Note: the PDK is modified. The flow below ran on ASAP7 with modified .lib files, in which the cells' delays, pin capacitances and power were randomly rescaled. The results are therefore not those of the original ASAP7. The other PDK files (.lef, .gds, wire RC) are unchanged.

### src/rtl/pool_win_collect_pkg.sv
// Shared constants and FSM encoding for the 2x2 max-pool stage.
package pool_pkg;

    localparam int POOL_NWIN  = 9;
    localparam int POOL_DW    = 8;
    localparam int POOL_CNT_W = 4;

    typedef enum logic [1:0] {
        ST_IDLE = 2'd0,
        ST_RUN  = 2'd1,
        ST_DONE = 2'd2
    } pool_state_t;

endpackage

### src/rtl/pool_win_collect_if.sv
// Pooled-map output handshake: complete vector qualified by out_valid.
interface pool_win_collect_if #(
    parameter int NWIN = pool_pkg::POOL_NWIN,
    parameter int DW   = pool_pkg::POOL_DW
);
    logic [NWIN*DW-1:0] pool_lin;
    logic               out_valid;
    logic               out_ready;

    modport master (output pool_lin, output out_valid, input  out_ready);
    modport slave  (input  pool_lin, input  out_valid, output out_ready);
endinterface

### src/rtl/pool_max4.sv
// Combinational maximum of four values; signed or unsigned compare.
module pool_max4 #(
    parameter int DW     = 8,
    parameter bit SIGNED = 1'b0
) (
    input  logic [DW-1:0] a,
    input  logic [DW-1:0] b,
    input  logic [DW-1:0] c,
    input  logic [DW-1:0] d,
    output logic [DW-1:0] m
);

    function automatic logic [DW-1:0] max2(input logic [DW-1:0] x, input logic [DW-1:0] y);
        if (SIGNED)
            return ($signed(x) > $signed(y)) ? x : y;
        else
            return (x > y) ? x : y;
    endfunction

    assign m = max2(max2(a, b), max2(c, d));

endmodule

### src/rtl/pool_win_collect.sv
// Steps the window index through one pooled map, reduces each 2x2 window
// to its maximum and hands the packed result downstream.
module pool_win_collect
    import pool_pkg::*;
#(
    parameter int NWIN   = POOL_NWIN,
    parameter int DW     = POOL_DW,
    parameter bit SIGNED = 1'b0
) (
    input  logic                  clk,
    input  logic                  rst_n,
    input  logic                  start,
    output logic [POOL_CNT_W-1:0] cnt,
    input  logic [DW-1:0]         conv0,
    input  logic [DW-1:0]         conv1,
    input  logic [DW-1:0]         conv2,
    input  logic [DW-1:0]         conv3,
    pool_win_collect_if.master    out_if,
    output logic                  busy
);

    localparam int CNT_W = POOL_CNT_W;
    localparam logic [CNT_W-1:0] CNT_LAST = CNT_W'(NWIN - 1);

    pool_state_t        state_q, state_d;
    logic [CNT_W-1:0]   cnt_q, cnt_d;
    logic               wr_en;
    logic [DW-1:0]      win_max;
    logic [NWIN*DW-1:0] pool_q;

    pool_max4 #(.DW(DW), .SIGNED(SIGNED)) u_max4 (
        .a (conv0),
        .b (conv1),
        .c (conv2),
        .d (conv3),
        .m (win_max)
    );

    // State and window index registers.
    always_ff @(posedge clk or negedge rst_n) begin
        if (!rst_n) begin
            state_q <= ST_IDLE;
            cnt_q   <= '0;
        end else begin
            state_q <= state_d;
            cnt_q   <= cnt_d;
        end
    end

    // Next-state, next index and slot write enable.
    always_comb begin
        state_d = state_q;
        cnt_d   = '0;
        wr_en   = 1'b0;
        unique case (state_q)
            ST_IDLE: begin
                if (start) state_d = ST_RUN;
            end
            ST_RUN: begin
                wr_en = 1'b1;
                if (cnt_q == CNT_LAST) begin
                    state_d = ST_DONE;
                end else begin
                    cnt_d = cnt_q + 1'b1;
                end
            end
            ST_DONE: begin
                if (out_if.out_ready) state_d = ST_IDLE;
            end
            default: state_d = ST_IDLE;
        endcase
    end

    // Write the current window maximum into its slot; other slots hold.
    always_ff @(posedge clk or negedge rst_n) begin
        if (!rst_n) begin
            pool_q <= '0;
        end else if (wr_en) begin
            for (int unsigned k = 0; k < NWIN; k++) begin
                if (cnt_q == CNT_W'(k)) pool_q[k*DW +: DW] <= win_max;
            end
        end
    end

    assign cnt              = cnt_q;
    assign out_if.pool_lin  = pool_q;
    assign out_if.out_valid = (state_q == ST_DONE);
    assign busy             = (state_q != ST_IDLE);

endmodule

### src/flat_wrapper.sv
// flat-port wrapper written by rule: the top's interface ports become plain ports
module pool_win_collect_flat import pool_pkg::*;
#(
    parameter int NWIN   = POOL_NWIN,
    parameter int DW     = POOL_DW,
    parameter bit SIGNED = 1'b0
)
  (clk, rst_n, start, cnt, conv0, conv1, conv2, conv3, busy, out_if_pool_lin, out_if_out_valid, out_if_out_ready);
  pool_win_collect_if #(.NWIN(NWIN), .DW(DW)) out_if_i ();
  input  logic clk;
  input  logic rst_n;
  input  logic start;
  output logic [POOL_CNT_W-1:0] cnt;
  input  logic [DW-1:0] conv0;
  input  logic [DW-1:0] conv1;
  input  logic [DW-1:0] conv2;
  input  logic [DW-1:0] conv3;
  output logic busy;
  output wire logic [$bits(out_if_i.pool_lin)-1:0] out_if_pool_lin;
  output wire logic [$bits(out_if_i.out_valid)-1:0] out_if_out_valid;
  input wire logic [$bits(out_if_i.out_ready)-1:0] out_if_out_ready;
  assign out_if_pool_lin = out_if_i.pool_lin;
  assign out_if_out_valid = out_if_i.out_valid;
  assign out_if_i.out_ready = out_if_out_ready;
  pool_win_collect #(.NWIN(NWIN), .DW(DW), .SIGNED(SIGNED)) u_core (.clk(clk), .rst_n(rst_n), .start(start), .cnt(cnt), .conv0(conv0), .conv1(conv1), .conv2(conv2), .conv3(conv3), .out_if(out_if_i), .busy(busy));
endmodule
### config.mk
export PLATFORM = asap7
export DESIGN_NAME = pool_win_collect_flat
export DESIGN_NICKNAME = d
export VERILOG_FILES = /design/src/rtl/pool_win_collect_pkg.sv /design/src/rtl/pool_win_collect_if.sv /design/src/rtl/pool_max4.sv /design/src/rtl/pool_win_collect.sv /design/src/flat_wrapper.sv
export SDC_FILE = /design/constraint.sdc
export NUM_CORES = 1
export LEC_CHECK = 0
export BUFFER_PORTS_ARGS = -buffer_cell BUFx4_ASAP7_75t_R
export CAP_MARGIN = 20
export CORE_MARGIN = 1
export CORE_UTILIZATION = 56
export CORNER = WC
export CTS_BUF_LIST = BUFx16f_ASAP7_75t_R
export CTS_CLUSTER_SIZE = 25
export DETAILED_ROUTE_END_ITERATION = 8
export PLACE_DENSITY = 0.87
export SYNTH_ARGS = -nofsm -noshare
export SYNTH_HDL_FRONTEND = slang
export SYNTH_SLANG_ARGS = --single-unit
export WC_NLDM_LIB_FILES = /design/modified/asap7sc7p5t_AO_RVT_SS_nldm_211120.lib /design/modified/asap7sc7p5t_INVBUF_RVT_SS_nldm_220122.lib /design/modified/asap7sc7p5t_OA_RVT_SS_nldm_211120.lib /design/modified/asap7sc7p5t_SIMPLE_RVT_SS_nldm_211120.lib /design/modified/asap7sc7p5t_SEQ_RVT_SS_nldm_220123.lib
### constraint.sdc
# times in ps, capacitances in fF
create_clock -name clk -period 748 [get_ports clk]
set_clock_uncertainty 5 [all_clocks]
set_input_delay 112.2 -clock clk [delete_from_list [all_inputs] [get_ports clk]]
set_output_delay 112.2 -clock clk [all_outputs]
set_load 5 [all_outputs]
### asap7_excerpts/config.mk
# Excerpt of asap7/config.mk
# A value set with ?= is a default, which the design's own settings replace.
export DONT_USE_CELLS          = *x1p*_ASAP7* *xp*_ASAP7*
export DONT_USE_CELLS          += SDF* ICG*
export IO_PLACER_H             ?= M4
export IO_PLACER_V             ?= M5
export MIN_ROUTING_LAYER       ?= M2
export MIN_CLK_ROUTING_LAYER   ?= M4
export MAX_ROUTING_LAYER       ?= M7
### asap7_excerpts/tech.lef
# Excerpt of asap7/lef/asap7_tech_1x_201209.lef
LAYER M2
  TYPE ROUTING ;
  DIRECTION HORIZONTAL ;
  WIDTH 0.018 ;
  PITCH 0.045 0.036 ;
END M2
LAYER M3
  TYPE ROUTING ;
  DIRECTION VERTICAL ;
  PITCH 0.036 ;
  WIDTH 0.018 ;
END M3
LAYER M4
  TYPE ROUTING ;
  DIRECTION HORIZONTAL ;
  PITCH 0.048 ;
  WIDTH 0.024 ;
END M4
LAYER M5
  TYPE ROUTING ;
  DIRECTION VERTICAL ;
  PITCH 0.048 ;
  WIDTH 0.024 ;
END M5
LAYER M6
  TYPE ROUTING ;
  DIRECTION HORIZONTAL ;
  PITCH 0.064 ;
  WIDTH 0.032 ;
END M6
LAYER M7
  TYPE ROUTING ;
  DIRECTION VERTICAL ;
  PITCH 0.064 ;
  WIDTH 0.032 ;
  TYPE ROUTING ;
  DIRECTION VERTICAL ;
END M7
# Excerpt of asap7/lef/asap7sc7p5t_28_R_1x_220121a.lef
SITE asap7sc7p5t
  CLASS CORE ;
  SIZE 0.054 BY 0.270 ;
END asap7sc7p5t
### asap7_excerpts/setRC.tcl
# Excerpt of asap7/setRC.tcl
# Resistance in kohm and capacitance in fF, per um of wire. Final timing uses extracted values instead.
set_layer_rc -layer M2 -resistance 4.62311E-02 -capacitance 1.84542E-01
set_layer_rc -layer M3 -resistance 3.63251E-02 -capacitance 1.53955E-01
set_layer_rc -layer M4 -resistance 2.03083E-02 -capacitance 1.89434E-01
set_layer_rc -layer M5 -resistance 1.93005E-02 -capacitance 1.71593E-01
set_layer_rc -layer M6 -resistance 1.18619E-02 -capacitance 1.76146E-01
set_layer_rc -layer M7 -resistance 1.25311E-02 -capacitance 1.47030E-01
set_wire_rc -signal -resistance 3.23151E-02 -capacitance 1.73323E-01
set_wire_rc -clock -resistance 5.13971E-02 -capacitance 1.44549E-01
### asap7_excerpts/modified/cells.lib
/* Modified .lib (not the original ASAP7 values) */
/* An excerpt, not the whole library; the values are the modified ones that the flow read. It holds,
   for a selection of cell families, the type with the most total area after synthesis of the first
   run. Some cells of the worst setup path after synthesis of the first run are included. Delay
   tables are given for some arcs of that path, cut to the rows and columns near its slews and
   loads. Where several tables fit an arc's edges, the slowest sets its delay; tables that set no
   delay on this path are left out. Further tables are examples, with their first few index points
   only. Units and nominal conditions, the same in each file, are given once. Other cells,
   attributes and tables are omitted. */
/* /design/modified/asap7sc7p5t_AO_RVT_SS_nldm_211120.lib (modified) */
library (asap7sc7p5t_AO_RVT_SS_nldm_211120) {
  delay_model : table_lookup;
  capacitive_load_unit (1,ff);
  leakage_power_unit : "1pW";
  time_unit : "1ps";
  voltage_unit : "1V";
  nom_voltage : 0.63;
  lu_table_template (delay_template_7x7_x1) {
    variable_1 : input_net_transition;
    variable_2 : total_output_net_capacitance;
  }
  cell (AO21x1_ASAP7_75t_R) {
    area : 0.08748;
    leakage_power () {
      value : 1930.64;
    }
    pin (Y) {
      direction : output;
      function : "(A1 * A2) + (B)";
    }
    pin (A1) {
      direction : input;
      capacitance : 0.535086;
    }
    pin (A2) {
      direction : input;
      capacitance : 0.549382;
    }
    pin (B) {
      direction : input;
      capacitance : 0.550307;
    }
  }
  cell (AO221x1_ASAP7_75t_R) {
    area : 0.1458;
    pin (Y) {
      direction : output;
      function : "(A1 * A2) + (B1 * B2) + (C)";
      timing () {
        related_pin : "A2";
        timing_sense : positive_unate;
        timing_type : combinational;
        when : "(A1 * B1 * !B2 * !C)";
        cell_fall (delay_template_7x7_x1) {
          index_1 ("5, 10, 20");
          index_2 ("0.72, 1.44, 2.88");
          values ( \
            "35.1567, 39.5213, 46.6689", \
            "36.2446, 40.6124, 47.7825", \
            "38.0009, 42.3829, 49.5418" \
          );
        }
      }
    }
    pin (A1) {
      direction : input;
      capacitance : 0.454641;
    }
    pin (A2) {
      direction : input;
      capacitance : 0.420855;
    }
    pin (B1) {
      direction : input;
      capacitance : 0.503002;
    }
    pin (B2) {
      direction : input;
      capacitance : 0.469103;
    }
    pin (C) {
      direction : input;
      capacitance : 0.465811;
    }
  }
}
/* /design/modified/asap7sc7p5t_INVBUF_RVT_SS_nldm_220122.lib (modified) */
library (asap7sc7p5t_INVBUF_RVT_SS_nldm_211120) {
  lu_table_template (delay_template_7x7_x1) {
    variable_1 : input_net_transition;
    variable_2 : total_output_net_capacitance;
  }
  cell (BUFx2_ASAP7_75t_R) {
    area : 0.0729;
    leakage_power () {
      value : 2074.49;
    }
    pin (Y) {
      direction : output;
      function : "A";
    }
    pin (A) {
      direction : input;
      capacitance : 0.481175;
    }
  }
  cell (BUFx6f_ASAP7_75t_R) {
    area : 0.1458;
    pin (Y) {
      direction : output;
      function : "A";
      timing () {
        related_pin : "A";
        timing_sense : positive_unate;
        timing_type : combinational;
        cell_rise (delay_template_7x7_x1) {
          index_1 ("10, 20, 40");
          index_2 ("2.88, 5.76, 11.52");
          values ( \
            "13.6856, 16.0355, 20.1008", \
            "15.9151, 18.2064, 22.2712", \
            "19.9344, 22.2111, 26.3344" \
          );
        }
      }
    }
    pin (A) {
      direction : input;
      capacitance : 1.06328;
    }
  }
  cell (INVx1_ASAP7_75t_R) {
    area : 0.04374;
    leakage_power () {
      value : 1195.1;
    }
    pin (Y) {
      direction : output;
      function : "!A";
      timing () {
        related_pin : "A";
        timing_sense : negative_unate;
        timing_type : combinational;
        cell_rise (delay_template_7x7_x1) {
          index_1 ("5, 10");
          index_2 ("0.72, 1.44");
          values ( \
            "6.16034, 9.06645", \
            "7.25741, 10.1836" \
          );
        }
      }
    }
    pin (A) {
      direction : input;
      capacitance : 0.64243;
    }
  }
}
/* /design/modified/asap7sc7p5t_OA_RVT_SS_nldm_211120.lib (modified) */
library (asap7sc7p5t_OA_RVT_SS_nldm_211120) {
  lu_table_template (delay_template_7x7_x1) {
    variable_1 : input_net_transition;
    variable_2 : total_output_net_capacitance;
  }
  power_lut_template (power_template_7x7_x1) {
    variable_1 : input_transition_time;
    variable_2 : total_output_net_capacitance;
  }
  cell (OA211x2_ASAP7_75t_R) {
    area : 0.11664;
    pin (Y) {
      direction : output;
      function : "(A1 * B * C) + (A2 * B * C)";
      timing () {
        related_pin : "A2";
        timing_sense : positive_unate;
        timing_type : combinational;
        cell_fall (delay_template_7x7_x1) {
          index_1 ("10, 20");
          index_2 ("1.44, 2.88");
          values ( \
            "52.0068, 58.3671", \
            "54.5509, 60.8962" \
          );
        }
      }
    }
    pin (A1) {
      direction : input;
      capacitance : 0.543022;
    }
    pin (A2) {
      direction : input;
      capacitance : 0.577684;
    }
    pin (B) {
      direction : input;
      capacitance : 0.43793;
    }
    pin (C) {
      direction : input;
      capacitance : 0.450187;
    }
  }
  cell (OA21x2_ASAP7_75t_R) {
    area : 0.10206;
    leakage_power () {
      value : 3918.22;
    }
    pin (Y) {
      direction : output;
      function : "(A1 * B) + (A2 * B)";
      timing () {
        related_pin : "A1";
        timing_sense : positive_unate;
        timing_type : combinational;
        cell_rise (delay_template_7x7_x1) {
          index_1 ("10, 20, 40");
          index_2 ("1.44, 2.88");
          values ( \
            "32.9975, 39.0401", \
            "36.5879, 42.6017", \
            "43.391, 49.3837" \
          );
        }
      }
      internal_power () {
        related_pin : "B";
        when : "(!A1 * A2)";
        rise_power (power_template_7x7_x1) {
          index_1 ("5, 10, 20");
          index_2 ("1.44, 2.88, 5.76");
          values ( \
            "0.141784, 0.148012, 0.153815", \
            "0.1398, 0.145809, 0.151712", \
            "0.136449, 0.141891, 0.147785" \
          );
        }
      }
    }
    pin (A1) {
      direction : input;
      capacitance : 0.615606;
    }
    pin (A2) {
      direction : input;
      capacitance : 0.651509;
    }
    pin (B) {
      direction : input;
      capacitance : 0.63793;
    }
  }
}
/* /design/modified/asap7sc7p5t_SIMPLE_RVT_SS_nldm_211120.lib (modified) */
library (asap7sc7p5t_SIMPLE_RVT_SS_nldm_211120) {
  lu_table_template (delay_template_7x7_x1) {
    variable_1 : input_net_transition;
    variable_2 : total_output_net_capacitance;
  }
  power_lut_template (power_template_7x7_x1) {
    variable_1 : input_transition_time;
    variable_2 : total_output_net_capacitance;
  }
  cell (AND2x2_ASAP7_75t_R) {
    area : 0.08748;
    pin (Y) {
      direction : output;
      function : "(A * B)";
      timing () {
        related_pin : "A";
        timing_sense : positive_unate;
        timing_type : combinational;
        cell_fall (delay_template_7x7_x1) {
          index_1 ("5, 10");
          index_2 ("1.44, 2.88, 5.76");
          values ( \
            "20.5294, 23.7959, 29.3302", \
            "21.6389, 24.9098, 30.442" \
          );
        }
      }
    }
    pin (A) {
      direction : input;
      capacitance : 0.456446;
    }
    pin (B) {
      direction : input;
      capacitance : 0.500196;
    }
  }
  cell (AND3x1_ASAP7_75t_R) {
    area : 0.08748;
    leakage_power () {
      value : 1703.81;
    }
    pin (Y) {
      direction : output;
      function : "(A * B * C)";
    }
    pin (A) {
      direction : input;
      capacitance : 0.559641;
    }
    pin (B) {
      direction : input;
      capacitance : 0.521356;
    }
    pin (C) {
      direction : input;
      capacitance : 0.52055;
    }
  }
  cell (MAJx2_ASAP7_75t_R) {
    area : 0.13122;
    leakage_power () {
      value : 2502.3;
    }
    pin (Y) {
      direction : output;
      function : "(A * B) + (A * C) + (B * C)";
      timing () {
        related_pin : "A";
        timing_sense : positive_unate;
        timing_type : combinational;
        cell_rise (delay_template_7x7_x1) {
          index_1 ("5, 10, 20");
          index_2 ("1.44, 2.88, 5.76");
          values ( \
            "26.6364, 31.5836, 40.1507", \
            "27.9177, 32.8511, 41.4286", \
            "30.6033, 35.5259, 44.0871" \
          );
        }
      }
    }
    pin (A) {
      direction : input;
      capacitance : 0.722644;
    }
    pin (B) {
      direction : input;
      capacitance : 1.3601;
    }
    pin (C) {
      direction : input;
      capacitance : 1.14741;
    }
  }
  cell (NAND2x1_ASAP7_75t_R) {
    area : 0.08748;
    leakage_power () {
      value : 815.92;
    }
    pin (Y) {
      direction : output;
      function : "(!A) + (!B)";
      timing () {
        related_pin : "A";
        timing_sense : negative_unate;
        timing_type : combinational;
        cell_rise (delay_template_7x7_x1) {
          index_1 ("5, 10");
          index_2 ("0.72, 1.44, 2.88");
          values ( \
            "10.7183, 14.1169, 20.771", \
            "11.8956, 15.3234, 22.0051" \
          );
        }
      }
      internal_power () {
        related_pin : "B";
        rise_power (power_template_7x7_x1) {
          index_1 ("5, 10");
          index_2 ("0.72, 1.44");
          values ( \
            "0.184252, 0.190016", \
            "0.176685, 0.183901" \
          );
        }
      }
    }
    pin (A) {
      direction : input;
      capacitance : 1.01739;
    }
    pin (B) {
      direction : input;
      capacitance : 1.01689;
    }
  }
  cell (NOR2x1_ASAP7_75t_R) {
    area : 0.08748;
    leakage_power () {
      value : 2191.1;
    }
    pin (Y) {
      direction : output;
      function : "(!A * !B)";
      timing () {
        related_pin : "A";
        timing_sense : negative_unate;
        timing_type : combinational;
        cell_rise (delay_template_7x7_x1) {
          index_1 ("5, 10");
          index_2 ("0.72, 1.44, 2.88");
          values ( \
            "8.36682, 11.1569, 16.6761", \
            "9.34608, 12.1568, 17.6987" \
          );
        }
      }
    }
    pin (A) {
      direction : input;
      capacitance : 1.25987;
    }
    pin (B) {
      direction : input;
      capacitance : 1.28058;
    }
  }
  cell (OR2x2_ASAP7_75t_R) {
    area : 0.08748;
    leakage_power () {
      value : 1481.14;
    }
    pin (Y) {
      direction : output;
      function : "(A) + (B)";
      timing () {
        related_pin : "A";
        timing_sense : positive_unate;
        timing_type : combinational;
        cell_rise (delay_template_7x7_x1) {
          index_1 ("5, 10");
          index_2 ("1.44, 2.88");
          values ( \
            "16.963, 20.4134", \
            "18.1875, 21.6347" \
          );
        }
      }
    }
    pin (A) {
      direction : input;
      capacitance : 0.539259;
    }
    pin (B) {
      direction : input;
      capacitance : 0.554976;
    }
  }
  cell (TIEHIx1_ASAP7_75t_R) {
    area : 0.04374;
    leakage_power () {
      value : 1.68149;
    }
    pin (H) {
      direction : output;
      function : "1";
    }
  }
  cell (XNOR2x2_ASAP7_75t_R) {
    area : 0.16038;
    leakage_power () {
      value : 3640.76;
    }
    pin (Y) {
      direction : output;
      function : "(A * B) + (!A * !B)";
      timing () {
        related_pin : "A";
        timing_sense : negative_unate;
        timing_type : combinational;
        when : "!B";
        cell_rise (delay_template_7x7_x1) {
          index_1 ("10, 20");
          index_2 ("1.44, 2.88");
          values ( \
            "32.3009, 36.0734", \
            "34.1019, 37.881" \
          );
        }
      }
    }
    pin (A) {
      direction : input;
      capacitance : 0.920235;
    }
    pin (B) {
      direction : input;
      capacitance : 0.875967;
    }
  }
}
/* /design/modified/asap7sc7p5t_SEQ_RVT_SS_nldm_220123.lib (modified) */
library (asap7sc7p5t_SEQ_RVT_SS_nldm_220123) {
  lu_table_template (delay_template_7x7) {
    variable_1 : input_net_transition;
    variable_2 : total_output_net_capacitance;
  }
  power_lut_template (passive_power_template_7x1) {
    variable_1 : input_transition_time;
  }
  cell (DFFASRHQNx1_ASAP7_75t_R) {
    area : 0.37908;
    leakage_power () {
      value : 3123.42;
    }
    pin (QN) {
      direction : output;
      function : "IQN";
      timing () {
        related_pin : "CLK";
        timing_sense : non_unate;
        timing_type : rising_edge;
        cell_rise (delay_template_7x7) {
          index_1 ("5, 10, 20");
          index_2 ("0.72, 1.44, 2.88");
          values ( \
            "60.3289, 66.8335, 77.6195", \
            "61.8025, 68.3189, 79.1018", \
            "64.7771, 71.2998, 82.084" \
          );
        }
      }
    }
    pin (CLK) {
      direction : input;
      capacitance : 0.420963;
      internal_power () {
        when : "(!D * !RESETN * !SETN * !QN)";
        rise_power (passive_power_template_7x1) {
          index_1 ("5, 10");
          values ( \
            "0.199532, 0.198054" \
          );
        }
      }
    }
    pin (D) {
      direction : input;
      capacitance : 0.511977;
    }
    pin (RESETN) {
      direction : input;
      capacitance : 0.682904;
    }
    pin (SETN) {
      direction : input;
      capacitance : 0.995618;
    }
    ff (IQN,IQNN) {
      clear : "!SETN";
      clocked_on : "CLK";
      next_state : "!D";
      preset : "!RESETN";
    }
  }
}
The following results are with the modified .lib, not the original.
# Yosys cells after proc, flatten, opt, wreduce, memory -nomap -nowiden
# Index checks and enable logic that the tools add are counted.
dict set report totals {
  regBits 78
  input_bits 36
  out_inout_bits 78
  word_cells 51
}
dict set report classes {
  n_addsub 1
  n_lt_le_gt_ge 3
  n_eq_ne 13
  muxes 10
  n_reduce_logical 13
}
# operator n
set op_table {}
lappend op_table {{greater-than comparator 8 bit} 3}
lappend op_table {{two-way mux 8 bit} 3}
lappend op_table {{AND reduction 2 bit} 9}
lappend op_table {{equality test 4 x 3 -> 1 bit (second input constant)} 4}
lappend op_table {{equality test 4 x 2 -> 1 bit (second input constant)} 2}
lappend op_table {{two-way mux 4 bit} 2}
lappend op_table {{two-way mux 2 bit} 3}
lappend op_table {{one-hot mux 2 bit (3 select lines)} 1}
lappend op_table {{adder 4 x 1 -> 4 bit (second input constant)} 1}
lappend op_table {{equality test 4 x 1 -> 1 bit (second input constant)} 1}
lappend op_table {{equality test 4 bit (second input constant)} 1}
lappend op_table {{zero test 4 bit} 1}
lappend op_table {{inequality test 2 x 1 -> 1 bit (second input constant)} 2}
lappend op_table {{AND reduction 3 bit} 1}
lappend op_table {{equality test 2 x 1 -> 1 bit (second input constant)} 1}
lappend op_table {{equality test 2 bit (second input constant)} 1}
lappend op_table {{zero test 2 bit} 1}
lappend op_table {{inequality test 2 bit (second input constant)} 1}
lappend op_table {{nonzero test 2 bit} 1}
lappend op_table {{two-way mux 1 bit} 1}

# Logic depth before layout (Yosys ltp)
# Gate-level depths: netlist of the first run.
dict set report depth {
  ltp_word 4
  depth_mapped 14
  ltp_nobuf 11
}

# By module
# From an unflattened synthesis of the first run, not the netlist that was laid out.
dict set report unflattened {
  hier_cells 571
  hier_area_um2 78.149
}
# mod n_inst cells_per_inst area_per_inst_um2
set modules_own_cells {}
lappend modules_own_cells {pool_win_collect 1 360 54.281}
lappend modules_own_cells {pool_max4 1 211 23.867}

# Worst setup path before layout of the first run
# Ideal clock, no wire load.
dict set report synth_timing {
  kind {input port to flip-flop}
  startpoint {input port conv1[7]}
  endpoint {register u_core.pool_q[65], in the netlist u_core.out_if.pool_lin[65]}
  setup_time_ps 27.3
  arrival_ps 564.1
  slack_ps 151.6
  cell_stages 13
  cell_sequence {AND2x2 > OA222x2 > AND5x1 > AO221x1 > BUFx6f > OA211x2 > AO21x2 > XNOR2x2 > AND4x1 > AND4x1 > AO221x1 > BUFx6f > OA21x2}
}
dict set report synth_between {
  elab_chain_len 4
}
# element line_no
set synth_lines {}
lappend synth_lines {{from (decl)} flat_wrapper.sv:15} ;# input logic [DW-1:0] conv1;
lappend synth_lines {{greater-than comparator 8 bit} pool_max4.sv:17} ;# return (x > y) ? x : y;
lappend synth_lines {{two-way mux 8 bit (*)} pool_max4.sv:17}
lappend synth_lines {{greater-than comparator 8 bit} pool_max4.sv:17}
lappend synth_lines {{two-way mux 8 bit (*)} pool_max4.sv:17}
lappend synth_lines {{to (signal, indexed assignment)} pool_win_collect.sv:80} ;# if (cnt_q == CNT_W'(k)) pool_q[k*DW +: DW] <= win_max;
lappend synth_lines {{to (decl)} pool_win_collect.sv:29} ;# logic [NWIN*DW-1:0] pool_q;
# Mark *: on every way between the ends. The rest lies on a longest branch, timed or not.
# A chain may end at the register's enable or synchronous reset.

# Worst setup path in the final report of the first run
dict set report layout_timing {
  startpoint {input port conv0[7]}
  endpoint {register u_core.pool_q[20], in the netlist u_core.out_if.pool_lin[20]}
}
dict set report layout_between {
  elab_chain_len 4
}
# element line_no
set layout_lines {}
lappend layout_lines {{from (decl)} flat_wrapper.sv:14} ;# input logic [DW-1:0] conv0;
lappend layout_lines {{greater-than comparator 8 bit} pool_max4.sv:17}
lappend layout_lines {{two-way mux 8 bit (*)} pool_max4.sv:17}
lappend layout_lines {{greater-than comparator 8 bit} pool_max4.sv:17}
lappend layout_lines {{two-way mux 8 bit (*)} pool_max4.sv:17}
# Marked as above.

# Cells and area after synthesis of the first run, for the excerpt's cell types
# cell n area_um2
set synth_cells_by_type {}
lappend synth_cells_by_type {DFFASRHQNx1 78 29.568}
lappend synth_cells_by_type {NAND2x1 88 7.698}
lappend synth_cells_by_type {OA21x2 73 7.450}
lappend synth_cells_by_type {INVx1 95 4.155}
lappend synth_cells_by_type {XNOR2x2 18 2.887}
lappend synth_cells_by_type {BUFx2 22 1.604}
lappend synth_cells_by_type {AO21x1 17 1.487}
lappend synth_cells_by_type {AO221x1 10 1.458}
lappend synth_cells_by_type {BUFx6f 9 1.312}
lappend synth_cells_by_type {AND3x1 13 1.137}
lappend synth_cells_by_type {OR2x2 10 0.875}
lappend synth_cells_by_type {OA211x2 6 0.700}
lappend synth_cells_by_type {MAJx2 5 0.656}
lappend synth_cells_by_type {AND2x2 7 0.612}
lappend synth_cells_by_type {NOR2x1 3 0.262}
lappend synth_cells_by_type {TIEHIx1 1 0.044}
lappend synth_cells_by_type {{types not in the excerpt (19)} 59 7.115}
lappend synth_cells_by_type {{all cells} 514 69.022}

# Slew, load and delay along the worst setup path after synthesis of the first run
# Ideal clock, no wire load.
dict set report synth_path_start {
  kind {input port to flip-flop}
  port_arrival_ps 112.2
}
# cell pins edges input_transition_ps load_fF arc_delay_ps
set synth_arcs {}
lappend synth_arcs {AND2x2 A->Y fall->fall 0.0 0.57 17.4}
lappend synth_arcs {OA222x2 C2->Y fall->fall 7.8 0.93 48.8}
lappend synth_arcs {AND5x1 E->Y fall->fall 19.4 1.91 31.2}
lappend synth_arcs {AO221x1 A2->Y fall->fall 17.8 1.06 39.7}
lappend synth_arcs {BUFx6f A->Y fall->fall 17.9 7.08 20.0}
lappend synth_arcs {OA211x2 A2->Y fall->fall 11.7 0.55 48.5}
lappend synth_arcs {AO21x2 B->Y fall->fall 20.8 2.75 37.2}
lappend synth_arcs {XNOR2x2 A->Y fall->rise 19.3 0.96 32.7}
lappend synth_arcs {AND4x1 B->Y rise->rise 11.9 3.31 43.6}
lappend synth_arcs {AND4x1 B->Y rise->rise 40.1 2.94 46.3}
lappend synth_arcs {AO221x1 A2->Y rise->rise 36.7 1.06 38.3}
lappend synth_arcs {BUFx6f A->Y rise->rise 21.3 5.53 18.3}
lappend synth_arcs {OA21x2 A1->Y rise->rise 11.9 0.51 29.8}
dict set report synth_path_end {
  arrival_ps 564.1
  t_required_ps 715.7
  slack_ps 151.6
}

The following results are with the modified .lib, not the original.
==> impl_metrics.ini, run 1 <==
[status]
outcome = completed

[synthesis]
synthCells = 514
synth.distinct_cells = 35
synth_top_cell_area_share_pct = 42.8
synth_ff_type = DFFASRHQNx1
async_reset_ff_share_pct = 100
syn_avg_cell_area_um2 = 0.134
synth.most_common_cell = INVx1
syn_area_um2 = 69.0
synth.area.top_cells = DFFASRHQNx1 (43%), NAND2x1 (11%), OA21x2 (11%)
ys_ff_latch = 78
synth_largest_area_cell = DFFASRHQNx1
ys_seq_area_share_pct = 42.8
ys_warn_count = 1
ys_top_cells_by_count = INVx1 (95), NAND2x1 (88), DFFASRHQNx1 (78)

[place]
port_buffers = 113
placed_area_um2 = 83.3
dpl.hpwl_um = 1070
place_congestion = 0.558

[cells_and_area]
n_antenna_cell = 0
drive_above_1_share_pct = 37.6
nFillCells = 570
final_area_um2 = 87.0
final_util_pct = 72.8
syn_to_final_growth_pct = 26.1
fin_nets = 720

[global_routing]
grt_max_degree = 79
gr-total-overflow = 0
grt_util_m3_pct = 21.3
m4_usage_pct = 2.89
use_m2_pct = 23.0
grt_pass1_wl_um = 2270
grt_usage_pct = 10.3
grt_pass1_vias = 4692
busiest_layer = M2

[setup_path]
cp_slowest_cell = AO221x1
end_kind = register
required_ps = 749
cp_slowest_stage_delay_ps = 85
startpoint_type = primary input
worstPathArrival_ps = 694
path_cells = BUFx4, NOR2x1, OA222x2, AND5x1, AND3x1, OA211x2, AO21x1, XNOR2x2, AO32x1, AOI21x1, AO221x1, OA21x2
crit_path_max_fanout = 9
crit_type = in2reg

[sta]
tns_ps = 0
finalHoldViolations = 0
rsz0062_at_grt = no
fmax_ghz = 1.44
post-route-period-util_pct = 92.6
drv_slew = 0
fin_hold_ws_ps = 80.9
slew-limit-headroom_pct = 35.4
period_minus_slack_ps = 693
tightest_slew_ps = 207
setup_viol = 0

[clock_network]
cts_tree = built
cts_buffers = 9
cts_setup_buffers = 0
cts_buffer_depth = 2
clk_pin_slew_worst_paths_ps = 10
htree_levels = 3
clock_latency_ps = 38
cts_sinks = 78
ctsHoldBuffers = 0
cts_resized = 0
root_buffer = BUFx16f

[drt]
via_per_inst = 6.63
antenna_left = 0
m4WireLength_um = 174
first_pass_iters = 4
routed_wl_um = 1410
m3_length_um = 716
post_drt_wl_per_cell_um = 1.83
drt-m2-wl_um = 454
dr.first_iter.drc_count = 118
drc_errors = 0
num_vias = 5090

[floorplanning]
die_area_um2 = 172
die_x_um = 13.1
core_um2 = 120
num_rows = 40
initial_core_util_pct = 57.7
ios = 114
die_y_um = 13.1

[power_and_ir_drop]
finalPower_w = 0.000659
ir_drop_mv = 5.57
p_leak_nw = 914
power_density_nw_per_um2 = 7570

[flow_run]
cap_violations = 0

[min_path]
worstHoldPathType = reg2reg
## cells in the final DEF, fill, tap and decap left out, drive strengths merged
| master | Yosys | layout |
|---|---|---|
| BUF | 33 | 126 |
| INV | 95 | 99 |
| NAND2 | 88 | 88 |
| DFFASRHQN | 78 | 78 |
| TIEHI | 1 | 78 |
| OA21 | 73 | 73 |
| XNOR2 | 18 | 18 |
| AO21 | 18 | 18 |
| AND3 | 13 | 13 |
| OR2 | 13 | 13 |
| AO221 | 10 | 10 |
| AOI21 | 9 | 9 |
| OR3 | 8 | 8 |
| AO32 | 8 | 8 |
| AND2 | 7 | 7 |
| OA211 | 6 | 6 |
| XOR2 | 6 | 6 |
| MAJ | 5 | 5 |
| AND4 | 5 | 5 |
| OR4 | 4 | 4 |
| NOR2 | 3 | 3 |
| OAI21 | 3 | 3 |
| AO22 | 3 | 3 |
| AND5 | 2 | 2 |
| OA222 | 1 | 1 |
| AOI211 | 1 | 1 |
| AO31 | 1 | 1 |
| NAND3 | 1 | 1 |
| NOR3 | 1 | 1 |
## cell families after synthesis
logic type / after synthesis / share of synthesized area [%]
and+or+nand+nor: 145 / 19.0
AOI/OAI and AO/OA: 133 / 21.0
buffers and inverters: 128 / 10.5
DFF: 78 / 42.8
xor gates and xnor gates: 24 / 5.58
adders and majority gates: 5 / 0.951
other: 1 / 0.0634
## worst max-delay path: cells and delay by family
family                    cells  cell delay [ps]
and+or+nand+nor               3              128
buffers and inverters         1               24
AOI/OAI and AO/OA             7              382
xor gates and xnor gates      1               44
## report_power, final
group | switching [W] | total, W | leakage, nW | internal [W]
logic | 0.000206 | 0.000362 | 668 | 0.000155
registers | 0.0000424 | 0.000208 | 157 | 0.000165
clock network | 0.0000376 | 0.0000889 | 88.6 | 0.0000512
## metal layers
layer  vias up  share of wire, %
M7           -                 0
M6           0                 0
M5           0               4.5
M4          85                12
M3         382                51
M2        2711                32
M1        1912                 -
## cell type report
| cell class | count | area (µm²) | area share, % |
|---|---|---|---|
| clock buffer | 11 | 3.53 | 4.05 |
| clock inverter | 4 | 0.190 | 0.218 |
| inverter | 95 | 4.16 | 4.77 |
| multi-input combinational | 307 | 32.1 | 36.9 |
| sequential | 78 | 29.6 | 34.0 |
| tap | 80 | 2.33 | 2.68 |
| tie | 78 | 3.41 | 3.92 |
| timing repair buffer | 115 | 11.7 | 13.5 |
## path summary, 6_finish.rpt
path                                            startpoint                         end  slack (ps)  depth (start not counted)
worst min-delay path            u_core.out_if.pool_lin[31]  u_core.out_if.pool_lin[31]          81                          2
max in group asynchronous                            rst_n  u_core.out_if.pool_lin[38]         585                          1
worst max-delay path                              conv0[7]  u_core.out_if.pool_lin[20]          55                         12
worst min register to register  u_core.out_if.pool_lin[31]  u_core.out_if.pool_lin[31]          81                          2
worst max register to register               u_core.cnt[0]  u_core.out_if.pool_lin[71]         398                          4
min in group asynchronous                            rst_n  u_core.out_if.pool_lin[23]          89                          1
## stage by stage
step	std cells	setup slack, ps
6_report	768	55.1
5_1_grt	768	39.8
4_1_cts	768	61.6
3_5_place_dp	753	24.6
3_3_place_gp	753	38.3
2_1_floorplan	591	152
## registers in the layout (all words and copies together) (netlist names)
register	count
u_core.out_if.pool_lin	72
u_core.cnt	4
u_core.state_q	2
(Power assumes the default switching activity.)
==> run 2: changes to the inputs <==
--- a/config.mk
+++ b/config.mk
@@ -7,13 +7,16 @@
 export LEC_CHECK = 0
 export BUFFER_PORTS_ARGS = -buffer_cell BUFx4_ASAP7_75t_R
 export CAP_MARGIN = 20
+export CELL_PAD_IN_SITES_DETAIL_PLACEMENT = 1
+export CELL_PAD_IN_SITES_GLOBAL_PLACEMENT = 2
 export CORE_MARGIN = 1
-export CORE_UTILIZATION = 56
+export CORE_UTILIZATION = 36
 export CORNER = WC
 export CTS_BUF_LIST = BUFx16f_ASAP7_75t_R
 export CTS_CLUSTER_SIZE = 25
 export DETAILED_ROUTE_END_ITERATION = 8
 export PLACE_DENSITY = 0.87
+export SLEW_MARGIN = 30
 export SYNTH_ARGS = -nofsm -noshare
 export SYNTH_HDL_FRONTEND = slang
 export SYNTH_SLANG_ARGS = --single-unit
The following results are with the modified .lib, not the original.
==> impl_metrics.ini, run 2 (synthesis gave the netlist of run 1 again) <==
[global_routing]
gr-total-overflow = 0
grt_pass1_vias = 4875
grt_max_degree = 79
grt_usage_pct = 7.64
grt_pass1_wl_um = 2460

[setup_path]
crit_family = compound AO/OA/AOI/OAI gates
crit_buf_inv = 1
startpoint_type = primary input
worstPathArrival_ps = 700
end_kind = register
crit_path_max_fanout = 9
path_cells = BUFx4, NOR2x1, OA222x2, AND5x1, AND3x1, OA211x2, AO21x1, XNOR2x2, AO32x1, AOI21x1, AO221x1, OA21x2
cp_slowest_stage_delay_ps = 87
crit_type = in2reg
required_ps = 750
cp_slowest_cell = AO221x1

[cells_and_area]
fin_nets = 723
n_antenna_cell = 0
final_common_cell = BUFx4
largest_register_ffs = 72
final_cells = 787
syn_to_final_growth_pct = 26.2
mostFrequentLayoutCells = BUFx4 (113), INVx1 (97), NAND2x1 (88)
final_area_um2 = 87.1
final_util_pct = 46.9
drive_above_1_share_pct = 37.7

[sta]
tns_ps = 0
post-route-period-util_pct = 93.4
drv_slew = 0
slew-limit-headroom_pct = 40.8
setup_viol = 0
period_minus_slack_ps = 699
fmax_ghz = 1.43
finalHoldViolations = 0
finalWorstSetupSlack_ps = 49.2
rsz0062_at_grt = no
tightest_slew_ps = 190

[power_and_ir_drop]
ir_drop_mv = 2.16
power_density_nw_per_um2 = 7440
p_leak_nw = 902

[floorplanning]
die_area_um2 = 251
die_x_um = 15.8
core_um2 = 186
ios = 114
num_rows = 50
initial_core_util_pct = 37.1
die_y_um = 15.8

[place]
dpl.cell_count = 776
pre_cts_ws_ps = 14.7
place_congestion = 0.572
port_buffers = 113
placed_area_um2 = 84.2
dpl.hpwl_um = 1210

[drt]
routed_wl_um = 1570
dr.first_iter.drc_count = 157
m4WireLength_um = 149
antenna_left = 0
post_drt_wl_per_cell_um = 1.99
first_pass_iters = 4
drt-m2-wl_um = 576
m3_length_um = 785
drc_errors = 0
via_per_inst = 6.40
num_vias = 5036

[clock_network]
ctsHoldBuffers = 0
root_buffer = BUFx16f
cts_buffers = 9
cts_resized = 0
htree_levels = 3
cts_tree = built
cts_sinks = 78
clk_pin_slew_worst_paths_ps = 8
clock_latency_ps = 38
cts_buffer_depth = 2
cts_setup_buffers = 0

[flow_run]
cap_violations = 0

[status]
outcome = completed

[min_path]
worstHoldPathType = reg2reg
run 2: path summary, 6_finish.rpt:
kind,start,to,slack [ps],depth (start not counted)
worst max-delay path,conv1[7],u_core.out_if.pool_lin[62],49,12
worst min-delay path,u_core.out_if.pool_lin[64],u_core.out_if.pool_lin[64],81,2
worst max register to register,u_core.cnt[0],u_core.out_if.pool_lin[69],398,5
worst min register to register,u_core.out_if.pool_lin[64],u_core.out_if.pool_lin[64],81,2
max in group asynchronous,rst_n,u_core.out_if.pool_lin[38],584,1
min in group asynchronous,rst_n,u_core.out_if.pool_lin[48],98,1
run 2: per-stage QoR:
step / total power (W) / hold slack [ps]
after CTS: 0.000653 / 81.3
after detailed placement: 0.000574 / 80.5
after global routing: 0.000673 / 83.4
final: 0.000648 / 80.9
after global placement: 0.000570 / 80.6
after floorplan: 0.000488 / 77.8
run 2: layout make-up:
cell class	count	area, µm²
timing repair buffer	118	12.0
fill	1243	98.8
sequential	78	29.6
tie	78	3.41
tap	100	2.92
clock inverter	2	0.0875
multi-input combinational	307	32.1
inverter	95	4.16
clock buffer	9	2.89
run 2: worst reg2reg max path, delay by kind of cell, from the launching register on:
family,cells,stage delay (ps)
simple gates,4,184
flops,1,94
compound gates,1,37
run 2: metal layers:
metal / GRT usage [%] / vias up / part of all wire [%]
M7: 0 / - / 0
M6: 0 / 0 / 0
M5: 1.95 / 0 / 3.6
M4: 2.50 / 67 / 9.5
M3: 16.0 / 307 / 50
M2: 16.7 / 2748 / 37
M1: - / 1914 / -
run 2: where the power goes:
part           switching (W)  internal, W
combinational       0.000208     0.000156
sequential         0.0000414     0.000165
clock              0.0000344    0.0000417
total               0.000284     0.000363
==> run 3: changes to the inputs <==
--- a/config.mk
+++ b/config.mk
@@ -5,6 +5,7 @@
 export SDC_FILE = /design/constraint.sdc
 export NUM_CORES = 1
 export LEC_CHECK = 0
+export ABC_CLOCK_PERIOD_IN_PS = 748
 export BUFFER_PORTS_ARGS = -buffer_cell BUFx4_ASAP7_75t_R
 export CAP_MARGIN = 20
 export CELL_PAD_IN_SITES_DETAIL_PLACEMENT = 1
@@ -15,7 +16,8 @@
 export CTS_BUF_LIST = BUFx16f_ASAP7_75t_R
 export CTS_CLUSTER_SIZE = 25
 export DETAILED_ROUTE_END_ITERATION = 8
-export PLACE_DENSITY = 0.87
+export GPL_TIMING_DRIVEN = 0
+export PLACE_DENSITY_LB_ADDON = 0.3
 export SLEW_MARGIN = 30
 export SYNTH_ARGS = -nofsm -noshare
 export SYNTH_HDL_FRONTEND = slang
The following results are with the modified .lib, not the original.
==> impl_metrics.ini, run 3 (synthesis gave the netlist of run 1 again) <==
[status]
outcome = completed

[power_and_ir_drop]
finalPower_w = 0.000667
power_frac_comb_pct = 56.6
power_density_nw_per_um2 = 7400
internal-power_w = 0.000375
switching_share_pct = 43.6
ir_drop_mv = 1.75
p_seq_share_pct = 30.5
p_leak_nw = 970
clockPowerShare_pct = 12.9
power.switching_w = 0.000291

[setup_path]
cp_slowest_stage_delay_ps = 57
required_ps = 751
worstPathArrival_ps = 634
rrSetupSlack_ps = 415
path_cells = BUFx4, NOR2x1, OA222x2, AND5x1, AO221x1, BUFx6f, OAI21x1, AO21x1, XNOR2x2, AND4x1, AND4x1, AO221x1, BUFx6f, OA21x2
startpoint_type = primary input
cp_slowest_cell = OA222x2
worst-r2r-cell-count = 7
crit_path_max_fanout = 9
r2r-end = u_core.out_if.pool_lin[22]
worstReg2RegStart = u_core.state_q[1]
crit_family = compound AO/OA/AOI/OAI gates
end_kind = register
setup.worst_path.end = u_core.out_if.pool_lin[0]
crit_type = in2reg
crit_buf_inv = 3
critPathLaunch = conv0[7]
cp.depth = 14

[clock_network]
root_buffer = BUFx16f
cts_buffers = 9
ctsHoldBuffers = 0
cts_buffer_depth = 2
clk_pin_slew_worst_paths_ps = 9
htree_levels = 3
clock_latency_ps = 38
cts_resized = 0
cts_setup_buffers = 0
cts_tree = built
cts_sinks = 78

[cells_and_area]
n_antenna_cell = 0
nFillCells = 1265
final_area_um2 = 90.1
fin_nets = 749
final_common_cell = BUFx4
syn_to_final_growth_pct = 30.6
drive_above_1_share_pct = 40.2
mostFrequentLayoutCells = BUFx4 (111), INVx1 (98), NAND2x1 (88)
final_cells = 817
largest_register_ffs = 72

[sta]
tns_ps = 0
tightest_slew_ps = 234
fmax_ghz = 1.58
slew-limit-headroom_pct = 26.9
post-route-period-util_pct = 84.4
drv_slew = 0
finalHoldViolations = 0
period_minus_slack_ps = 631
rsz0062_at_grt = no
setup_viol = 0

[drt]
m3_length_um = 832
first_pass_iters = 2
drc_errors = 0
routed_wl_um = 1620
antenna_left = 0
via_per_inst = 6.33
post_drt_wl_per_cell_um = 1.98
drt-m2-wl_um = 599
dr.first_iter.drc_count = 128
m4WireLength_um = 113
num_vias = 5172

[place]
port_buffers = 111
placed_area_um2 = 86.6
dpl.cell_count = 802
dpl.hpwl_um = 1220
place_congestion = 0.565

[floorplanning]
die_area_um2 = 251
core_um2 = 186
die_y_um = 15.8
initial_core_util_pct = 37.1
num_rows = 50
ios = 114
die_x_um = 15.8

[min_path]
worstHoldStart = u_core.out_if.pool_lin[66]
worstHoldPathType = reg2reg

[global_routing]
grt_max_degree = 79
grt_pass1_vias = 5059
gr-total-overflow = 0
grt_pass1_wl_um = 2550
grt_usage_pct = 7.96

[flow_run]
cap_violations = 0
-- run 3: routing by layer --
metal | global-route usage [%] | vias up | share of wire, %
M2 | 16.8 | 2880 | 37
M7 | 0 | - | 0
M1 | - | 1970 | -
M5 | 2.54 | 0 | 4.4
M6 | 0 | 0 | 0
M4 | 2.34 | 73 | 7.0
M3 | 17.0 | 249 | 51
-- run 3: layout make-up --
| type | count | area, µm² | area share (%) |
|---|---|---|---|
| clock buffers | 10 | 3.21 | 3.56 |
| repair buffers | 111 | 11.3 | 12.6 |
| flip-flops and latches | 78 | 29.6 | 32.8 |
| plain buffers | 33 | 3.12 | 3.46 |
| multi-input cells | 307 | 32.1 | 35.7 |
| tie cells | 78 | 3.41 | 3.79 |
| clock inverters | 5 | 0.277 | 0.307 |
| well taps | 100 | 2.92 | 3.24 |
| inverters | 95 | 4.16 | 4.61 |
-- run 3: worst min path at each step --
| stage | endpoint | depth (start not counted) |
|---|---|---|
| finish | u_core.out_if.pool_lin[66] | 2 |
| CTS | u_core.out_if.pool_lin[37] | 2 |
| floorplan | u_core.state_q[1] | 2 |
| global route | u_core.out_if.pool_lin[66] | 2 |
| global placement | u_core.out_if.pool_lin[11] | 2 |
| detailed placement | u_core.out_if.pool_lin[37] | 2 |
-- run 3: power by group through the flow --
| stage | clock, W | sequential (W) | combinational (W) |
|---|---|---|---|
| 2_1_floorplan | 0 | 0.000199 | 0.000290 |
| 3_3_place_gp | 0 | 0.000203 | 0.000376 |
| 3_5_place_dp | 0 | 0.000204 | 0.000380 |
| 4_1_cts | 0.0000870 | 0.000204 | 0.000381 |
| 5_1_grt | 0.0000899 | 0.000208 | 0.000395 |
| 6_report | 0.0000861 | 0.000204 | 0.000377 |
-- run 3: through the flow --
stage | util [%] | hold WS (ps) | worst slack [ps]
finish | 48.5 | 81.1 | 117
floorplan | - | 77.8 | 152
global placement | 46.6 | 80.9 | 92.9
CTS | 48.5 | 81.8 | 119
global route | 48.5 | 83.4 | 103
detailed placement | 46.6 | 81.0 | 83.4
-- run 3: worst reg2reg max path, stage delays in order (launching register included) --
cell,delay [ps]
DFFASRHQNx1,83
INVx1,23
OR4x1,49
OR3x1,33
BUFx2,29
BUFx2,34
NAND2x1,17
OA21x2,34
